### config.mk
export PLATFORM = asap7
export DESIGN_NAME = slowfast_capture
export DESIGN_NICKNAME = d
export VERILOG_FILES = /design/src/rtl/slowfast_pkg.sv /design/src/rtl/sync_edge_det.sv /design/src/rtl/slowfast_capture.sv
export SDC_FILE = /design/constraint.sdc
export NUM_CORES = 1
export LEC_CHECK = 0
export BUFFER_PORTS_ARGS = -buffer_cell BUFx2_ASAP7_75t_R
export CELL_PAD_IN_SITES_DETAIL_PLACEMENT = 0
export CELL_PAD_IN_SITES_GLOBAL_PLACEMENT = 1
export CORE_ASPECT_RATIO = 1.2
export CORE_MARGIN = 1
export CORE_UTILIZATION = 40
export CORNER = BC
export DETAILED_ROUTE_END_ITERATION = 7
export PLACE_DENSITY_LB_ADDON = 0.1
export SYNTH_ARGS = -nofsm -noshare
export SYNTH_HDL_FRONTEND = slang
export SYNTH_SLANG_ARGS = --single-unit
export TNS_END_PERCENT = 10
### constraint.sdc
# times in ps, capacitances in fF
create_clock -name Aclk -period 531 [get_ports Aclk]
set_input_delay 53.1 -clock Aclk [delete_from_list [all_inputs] [get_ports Aclk]]
set_output_delay 53.1 -clock Aclk [all_outputs]
set_load 2 [all_outputs]
### src/rtl/slowfast_pkg.sv
// Package: slowfast_pkg
// Shared constants and helpers for the slowfast capture path.
//   edge_mode_t  - capture-edge selection (rising, falling or both)
//   ev_select    - picks the capture event from the rise/fall detector outputs
package slowfast_pkg;

  typedef enum int {
    EDGE_RISE = 0,
    EDGE_FALL = 1,
    EDGE_BOTH = 2
  } edge_mode_t;

  // Select the capture event for a given edge mode. Unknown modes are
  // rejected at elaboration, so the default arm only has to cover EDGE_RISE.
  function automatic logic ev_select(input int mode, input logic rise, input logic fall);
    case (mode)
      EDGE_FALL: return fall;
      EDGE_BOTH: return rise | fall;
      default:   return rise;
    endcase
  endfunction

endpackage

### src/rtl/sync_edge_det.sv
// Module: sync_edge_det
// Brings an asynchronous strobe into the Aclk domain through a STAGES-deep
// flop chain and flags the selected edge of the synchronised level.
// Ports:
//   Aclk        in  clock, rising edge
//   reset       in  asynchronous active-high reset, clears every flop
//   strb_async  in  strobe from the slow domain
//   ev          out one-cycle event on the selected edge of the synchronised strobe
module sync_edge_det
  import slowfast_pkg::*;
#(
  parameter int STAGES    = 2,
  parameter int EDGE_MODE = EDGE_RISE
) (
  input  logic Aclk,
  input  logic reset,
  input  logic strb_async,
  output logic ev
);

  if (STAGES < 2) begin : g_bad_stages
    $error("sync_edge_det: STAGES must be >= 2");
  end
  if (EDGE_MODE < 0 || EDGE_MODE > 2) begin : g_bad_mode
    $error("sync_edge_det: EDGE_MODE must be 0, 1 or 2");
  end

  logic [STAGES-1:0] sync_chain;
  logic              sync;
  logic              sync_q;
  logic              rise;
  logic              fall;

  // NOTE: sequential state uses non-blocking assignments so every flop in the
  // chain samples the value its neighbour held before this edge.
  always_ff @(posedge Aclk or posedge reset) begin
    if (reset) begin
      sync_chain <= '0;
      sync_q     <= 1'b0;
    end else begin
      sync_chain <= {sync_chain[STAGES-2:0], strb_async};
      sync_q     <= sync_chain[STAGES-1];
    end
  end

  assign sync = sync_chain[STAGES-1];

  // NOTE: each combinational output is given a value before any condition,
  // so no path through the block can leave it unassigned and infer a latch.
  always_comb begin
    rise = 1'b0;
    fall = 1'b0;
    ev   = 1'b0;
    rise = sync & ~sync_q;
    fall = ~sync & sync_q;
    ev   = ev_select(EDGE_MODE, rise, fall);
  end

endmodule

### src/rtl/slowfast_capture.sv
// Module: slowfast_capture
// Single-domain capture path: builds a serial word, snapshots it when a
// synchronised strobe edge arrives and offers the snapshot on valid/ready.
// Ports:
//   Aclk        in  sole clock, rising edge
//   reset       in  asynchronous active-high reset, clears every flop
//   ser_sel     in  0: internal toggle pattern, 1: ser_in feeds the shift register
//   ser_in      in  external serial bit (Aclk-synchronous)
//   strb_async  in  asynchronous capture strobe
//   out_data    out captured word (holds its last value once consumed)
//   out_valid   out out_data holds an unconsumed capture
//   out_ready   in  consumer accepts out_data when out_valid && out_ready
//   overrun     out sticky flag: a capture arrived while the slot was full
//   clr_ovr     in  clears overrun and drop_cnt (a simultaneous drop wins)
//   cap_cnt     out accepted captures, wraps
//   drop_cnt    out dropped captures, saturates at all-ones
module slowfast_capture
  import slowfast_pkg::*;
#(
  parameter int WIDTH       = 4,
  parameter int SYNC_STAGES = 2,
  parameter int EDGE_MODE   = EDGE_RISE,
  parameter int CNT_W       = 8
) (
  input  logic             Aclk,
  input  logic             reset,
  input  logic             ser_sel,
  input  logic             ser_in,
  input  logic             strb_async,
  output logic [WIDTH-1:0] out_data,
  output logic             out_valid,
  input  logic             out_ready,
  output logic             overrun,
  input  logic             clr_ovr,
  output logic [CNT_W-1:0] cap_cnt,
  output logic [CNT_W-1:0] drop_cnt
);

  if (WIDTH < 2) begin : g_bad_width
    $error("slowfast_capture: WIDTH must be >= 2");
  end
  if (SYNC_STAGES < 2) begin : g_bad_stages
    $error("slowfast_capture: SYNC_STAGES must be >= 2");
  end
  if (EDGE_MODE < 0 || EDGE_MODE > 2) begin : g_bad_mode
    $error("slowfast_capture: EDGE_MODE must be 0, 1 or 2");
  end

  logic             pat;
  logic             serial_bit;
  logic [WIDTH-1:0] sh;
  logic             ev;
  logic             free;
  logic             accept;
  logic             drop;

  sync_edge_det #(
    .STAGES   (SYNC_STAGES),
    .EDGE_MODE(EDGE_MODE)
  ) u_sync_edge_det (
    .Aclk      (Aclk),
    .reset     (reset),
    .strb_async(strb_async),
    .ev        (ev)
  );

  // Serial word: newest bit enters at sh[0] every cycle.
  assign serial_bit = ser_sel ? ser_in : pat;

  always_ff @(posedge Aclk or posedge reset) begin
    if (reset) begin
      pat <= 1'b0;
      sh  <= '0;
    end else begin
      pat <= ~pat;
      sh  <= {sh[WIDTH-2:0], serial_bit};
    end
  end

  // The slot can take a new word if it is empty or being emptied this cycle.
  assign free   = ~out_valid | out_ready;
  assign accept = ev & free;
  assign drop   = ev & ~free;

  // NOTE: out_data is reset along with the control flops; it is a single
  // register, not a memory, and downstream logic may look at it while idle.
  always_ff @(posedge Aclk or posedge reset) begin
    if (reset) begin
      out_data  <= '0;
      out_valid <= 1'b0;
      cap_cnt   <= '0;
    end else if (accept) begin
      out_data  <= sh;
      out_valid <= 1'b1;
      cap_cnt   <= cap_cnt + CNT_W'(1);
    end else if (out_valid && out_ready) begin
      out_valid <= 1'b0;
    end
  end

  // A drop in the same cycle as clr_ovr leaves the flag set and the count
  // at one, so the event that coincided with the clear is never lost.
  always_ff @(posedge Aclk or posedge reset) begin
    if (reset) begin
      overrun  <= 1'b0;
      drop_cnt <= '0;
    end else if (drop) begin
      overrun <= 1'b1;
      if (clr_ovr) begin
        drop_cnt <= CNT_W'(1);
      end else if (drop_cnt != '1) begin
        drop_cnt <= drop_cnt + CNT_W'(1);
      end
    end else if (clr_ovr) begin
      overrun  <= 1'b0;
      drop_cnt <= '0;
    end
  end

endmodule

==> impl_metrics.toml, run 1 <==
[run_status]
outcome = "finished clean"

[cells_and_area]
layout-drive-gt1-share = 0.293
antenna_cells = 0
syn_to_final_growth_pct = 25.9
fin_nets = 192
fin_area_um2 = 24.9

[clock_tree]
htreeDepth = 2
cts_made_buffers = 5
cts_hold_buf = 0
clk_path_buf_depth = 2
clkSinkCount = 30
clk_transition_reported_paths_ps = 19
postCtsSetupBuffers = 0
cts_tree = "done"
clock-root-buffer = "BUFx2"
insertion_delay_ps = 35
ctsResizeCount = 0

[routing]
drt_iter0_drc = 49
wire_per_inst_um = 1.32
vias_per_cell = 5.12
dr_wl_m3_um = 158
routed.top_layer = "M5"
vias = 1229
drc = 0
ant_nets = 0
wl_m2_um = 117
dr_wl_m4_um = 26
wl_um = 316
first_pass_iters = 2

[timing]
max-slew-margin-rel = 0.437
fin_setup_tns_ps = 0
hold_slack_ps = 14.3
timing.fmax_ghz = 4.94
setup_ws_ps = 328
clock_skew_ps = 2.21
rsz0062_at_grt = "false"
hold_viol = 0
setup_violations = 0
post-route-min-period_ps = 203
fin_crit_sh = 0.382
slew_violations = 0
worst_pin_slew_ps = 180

[setup_path]
startpoint_type = "flop"
r2r-start = "drop_cnt[0]"
end_kind = "flop"
critPathKind = "flop to flop"
arrival_ps = 224
worst-r2r-cell-count = 4
required_ps = 552
cp_max_fo = 7
reg2reg_to = "drop_cnt[7]"
regToRegSetupSlack_ps = 328

[global_route]
grt_start_max_net_pins = 31
grt_first_pass_wirelength_um = 536
grt_usage = 0.0522
grt_pass1_vias = 1253
grt_overflow = 0

[power]
seq_power_share = 0.468
combPwrFrac = 0.319
power_switching_uw = 72.3
ir_drop_mv = 1.23
power.density_nw_per_um2 = 8880
swShare = 0.327
p_int_uw = 149
clkPwrFrac = 0.213
leakage_uw = 0.0102

[die]
die_x_um = 8.42
die_h_um = 9.70
core_um2 = 48.2
die-area_um2 = 81.7
rows = 28
initial_core_util = 0.411
ios = 29

[logic_synthesis]
synth_top_flop_cell = "DFFASRHQNx1"
synthesis.area_um2 = 19.8
synth_area_leader_cell = "DFFASRHQNx1"
yosys.area_share.simple = 0.153
synth_comb_area_leader = "simple AND/OR/NAND/NOR gates"
synth_compound_area_frac = 0.135
synthAdderAreaFrac = 0
synth_xor_area_frac = 0.0486
yosysMostFrequentCell = "INVx1"
synth_warnings = 1
synth_sequential_area_ratio = 0.575
netlist_top_cells_count = "31 x INVx1, 30 x DFFASRHQNx1, 7 x NOR2x1"
synth_cell_types = 24
synth_top_area_frac = 0.575
netlist_instances = 125
synthArstFlopShare = 1.00
ys_ff_latch = 30
synth.avg_cell_area_um2 = 0.158
synthTopCellsByArea = "DFFASRHQNx1 57%, INVx1 6.9%, XNOR2x2 4.9%"

[placement]
place_congestion = 0.501
dp_hpwl_um = 244
place_area_um2 = 24.4
place_ws_ps = 333
io_buffers = 28

[flow_run]
cap_violations = 0

[hold_path]
min_from = "strb_async"
worstHoldPathCells = 1
holdPathEnd = "u_sync_edge_det.sync_chain[0]"
hp-class = "input pin to flop"
==> cell families after synthesis <==
family / Yosys count
other: 1
and+or+nand+nor: 32
DFF: 30
AOI/OAI and AO/OA: 21
xor gates and xnor gates: 6
buffers and inverters: 35
==> through the flow <==
stage | power (uW) | std cells | util
2_1_floorplan | 156 | 154 | -
5_1_grt | 230 | 240 | 0.517
6_report | 221 | 240 | 0.517
3_3_place_gp | 176 | 234 | 0.506
3_5_place_dp | 177 | 234 | 0.506
4_1_cts | 223 | 240 | 0.517
==> power groups by stage <==
stage               Clock (uW)  Sequential, uW  Combinational (uW)
floorplan                    0             104                51.8
global placement             0             106                70.6
detailed placement           0             106                71.0
CTS                       48.4             104                71.5
global route              50.5             105                74.7
finish                    47.0             104                70.5
==> state kept, by name (all words and copies together) (netlist names) <==
name                        count
out_data                        4
overrun                         1
u_sync_edge_det.sync_chain      2
u_sync_edge_det.sync_q          1
cap_cnt                         8
out_valid                       1
pat                             1
drop_cnt                        8
sh                              4
==> worst max-delay path: stages (launching register included) <==
cell and delay [ps]:
DFFASRHQNx1 61, OR5x1 47, OR5x1 46, OR3x1 25, AOI21x1 9
==> worst max-delay path by stage <==
| stage | start | to | slack, ps | cells past startpoint |
|---|---|---|---|---|
| after floorplan | drop_cnt[1] | drop_cnt[7] | 345 | 4 |
| after CTS | drop_cnt[0] | drop_cnt[7] | 329 | 4 |
| after global routing | drop_cnt[0] | drop_cnt[7] | 325 | 4 |
| after detailed placement | drop_cnt[0] | drop_cnt[7] | 333 | 4 |
| final | drop_cnt[0] | drop_cnt[7] | 328 | 4 |
| after global placement | drop_cnt[0] | drop_cnt[7] | 335 | 4 |
==> cell type report <==
type	instances	area (um^2)
inverter	31	1.36
multi-input combinational	59	6.65
tap	56	1.63
timing repair buffer	28	2.04
tie	30	1.31
fill	270	23.3
clock buffer	6	0.539
sequential	30	11.4
==> routing by layer <==
| layer | global-route usage | vias up |
|---|---|---|
| M4 | 0.0292 | 22 |
| M3 | 0.101 | 47 |
| M5 | 0.0241 | 0 |
| M1 | - | 487 |
| M7 | 0 | - |
| M6 | 0 | 0 |
| M2 | 0.104 | 673 |
==> cells in the final DEF (no fill, tap or decap), drive strengths merged <==
| cell type | count |
|---|---|
| AND2 | 3 |
| DFFASRHQN | 30 |
| OR3 | 4 |
| AO21 | 6 |
| OR5 | 4 |
| INV | 31 |
| TIEHI | 30 |
| XNOR2 | 6 |
| OR2 | 1 |
| NAND2 | 5 |
| AOI221 | 2 |
| AO31 | 1 |
| AOI211 | 1 |
| BUF | 34 |
| NOR2 | 7 |
| OR4 | 6 |
| OA31 | 1 |
| OA211 | 3 |
| AOI21 | 1 |
| AND3 | 2 |
| OAI21 | 2 |
| OA21 | 4 |
(Power assumes the default switching activity.)
==> inputs of run 2 (changes only) <==
ABC_AREA = 1   (was default)
clock period = 170 ps   (was 531 ps; I/O delays follow)
==> impl_metrics.toml, run 2 <==
[global_route]
grt_usage = 0.0519
grt_start_max_net_pins = 19
grt_pass1_vias = 1371
grt_first_pass_wirelength_um = 564
grt_overflow = 0

[setup_path]
required_ps = 193
end_kind = "flop"
cp_common_cell = "OAI21x1"
cp_slowest_cell = "DFFASRHQNx1"
cp_num_cells = 6
slowest_delay_ps = 47
cp_cell_sequence = "NOR2x1 -> INVx1 -> OR2x4 -> NOR2x2 -> OAI21x1 -> OAI21x1"
cp_top_family = "simple AND/OR/NAND/NOR gates"
critPathKind = "flop to flop"
cp_max_fo = 6
worst-r2r-cell-count = 6
path_buf_inv = 1
startpoint_type = "flop"
arrival_ps = 182

[logic_synthesis]
synth_top_area_frac = 0.526
netlist_top_cells_count = "31 x INVx1, 30 x DFFASRHQNx1, 17 x NOR2x1"
ys_ff_latch = 30
synth_area_leader_cell = "DFFASRHQNx1"
synth_top_flop_cell = "DFFASRHQNx1"
netlist_instances = 141
yosysMostFrequentCell = "INVx1"
synthArstFlopShare = 1.00
synthesis.area_um2 = 21.6
synthTopCellsByArea = "DFFASRHQNx1 53%, NOR2x1 6.9%, INVx1 6.3%"
synth_sequential_area_ratio = 0.526
synth_cell_types = 20
synth_warnings = 1
synth.avg_cell_area_um2 = 0.153

[placement]
dp_cells = 262
place_congestion = 0.490
dp_hpwl_um = 271
place_ws_ps = 13.6
io_buffers = 28

[routing]
drc = 0
wire_per_inst_um = 1.18
wl_um = 326
vias = 1336
ant_nets = 0
drt_iter0_drc = 7
vias_per_cell = 4.82
first_pass_iters = 2

[cells_and_area]
fin_cells = 277
reg.largest.list = "cap_cnt x8, drop_cnt x8"
layout-drive-gt1-share = 0.324
n_fill_cell = 303
final_util = 0.550
antenna_cells = 0
fin_nets = 226
final_common_cell = "BUFx2"
syn_to_final_growth_pct = 32.4
final_cell_mix = "41 x BUFx2, 31 x INVx1, 30 x DFFASRHQNx1, 30 x TIEHIx1, 17 x NOR2x1"

[die]
die-area_um2 = 87.5
ios = 29
die_h_um = 10.1
core_um2 = 52.0
die_x_um = 8.71
rows = 29
initial_core_util = 0.415

[timing]
post-route-min-period_ps = 159
worst_pin_slew_ps = 81.4
setup_ws_ps = 10.8
hold_viol = 0
timing.fmax_ghz = 6.28
fin_crit_sh = 0.937
clock_skew_ps = 3.16
setup_violations = 0
rsz0062_at_grt = "false"
max-slew-margin-rel = 0.746
fin_setup_tns_ps = 0
slew_violations = 0

[clock_tree]
cts_tree = "done"
clkSinkCount = 30
htreeDepth = 2
clock-root-buffer = "BUFx2"
insertion_delay_ps = 36
ctsResizeCount = 0
clk_path_buf_depth = 2
cts_made_buffers = 5
clk_transition_reported_paths_ps = 20

[power]
clkPwrFrac = 0.261
combPwrFrac = 0.337
p_int_uw = 522
swShare = 0.337
leakage_uw = 0.0135
power_switching_uw = 265
power.density_nw_per_um2 = 27500
seq_power_share = 0.401
ir_drop_mv = 5.34

[flow_run]
cap_violations = 0

[hold_path]
worstHoldPathCells = 3
hp-class = "input pin to flop"

[run_status]
outcome = "finished clean"
[run 2: cell types whose count changed in the layout (fill, tap and decap cells not counted), sizes merged, moves of 6 or more]
cell   delta
NAND2    +10
XNOR2     -6
BUF      +15
XOR2      +8
NOR2     +14
OR4       -6
OAI21     +9
[run 2: metrics by stage]
stage                     cell area [um^2]  total power, uW  hold WS [ps]
final                                 28.6              787          3.93
after global routing                  28.6              816          2.23
after CTS                             28.6              796          2.54
after detailed placement              27.2              588          18.2
after global placement                27.2              585          18.2
after floorplan                       22.9              509          7.03
[run 2: power by group through the flow]
stage / Clock (uW) / Combinational, uW / Sequential [uW]
5_1_grt: 217 / 280 / 319
4_1_cts: 210 / 270 / 317
2_1_floorplan: 0 / 185 / 323
3_3_place_gp: 0 / 263 / 322
3_5_place_dp: 0 / 265 / 323
6_report: 206 / 266 / 316
[run 2: kinds of logic after synthesis]
family          Yosys count  share of synthesized area
flops                    30                      0.526
compound gates           23                      0.111
simple gates             46                      0.229
buf+inv                  33                     0.0722
other cells               1                    0.00202
xor+xnor                  8                     0.0601
[run 2: tightest hold or removal path: stages]
cell    delay, ps
BUFx2          11
AO21x1         13
BUFx2          12
[run 2: cell type report]
type | count | area, um^2 | share of cell area
tie | 30 | 1.31 | 0.0459
tap | 58 | 1.69 | 0.0591
timing repair buffer | 42 | 3.21 | 0.112
sequential | 30 | 11.4 | 0.398
multi-input combinational | 77 | 8.63 | 0.302
clock buffer | 7 | 0.831 | 0.0291
inverter | 33 | 1.56 | 0.0545
[run 2: what timing repair did]
action / 4_1_cts / 5_1_grt
hold buffers: 8 / 0
endpoints found under the hold margin: 15 / 0
setup buffers: 0 / 0
[run 2: final timing paths]
kind | slack [ps] | endpoint | startpoint
worst max-delay path | 11 | drop_cnt[5] | out_valid
worst min-delay path | 4 | sh[0] | ser_sel
worst max register to register | 11 | drop_cnt[5] | out_valid
worst min register to register | 31 | sh[2] | sh[1]
max in group asynchronous | 109 | drop_cnt[6] | reset
min in group asynchronous | 7 | sh[0] | reset
[run 2: metal layers]
metal  part of all wire  GRT usage  wire length, um  vias to the layer above
M2                 0.33     0.0905              108                      725
M5                0.055     0.0258               18                        0
M4                0.086     0.0276               28                       21
M3                 0.52      0.110              171                       48
M7                    0          0                0                        -
M1                    -          -                -                      542
M6                    0          0                0                        0
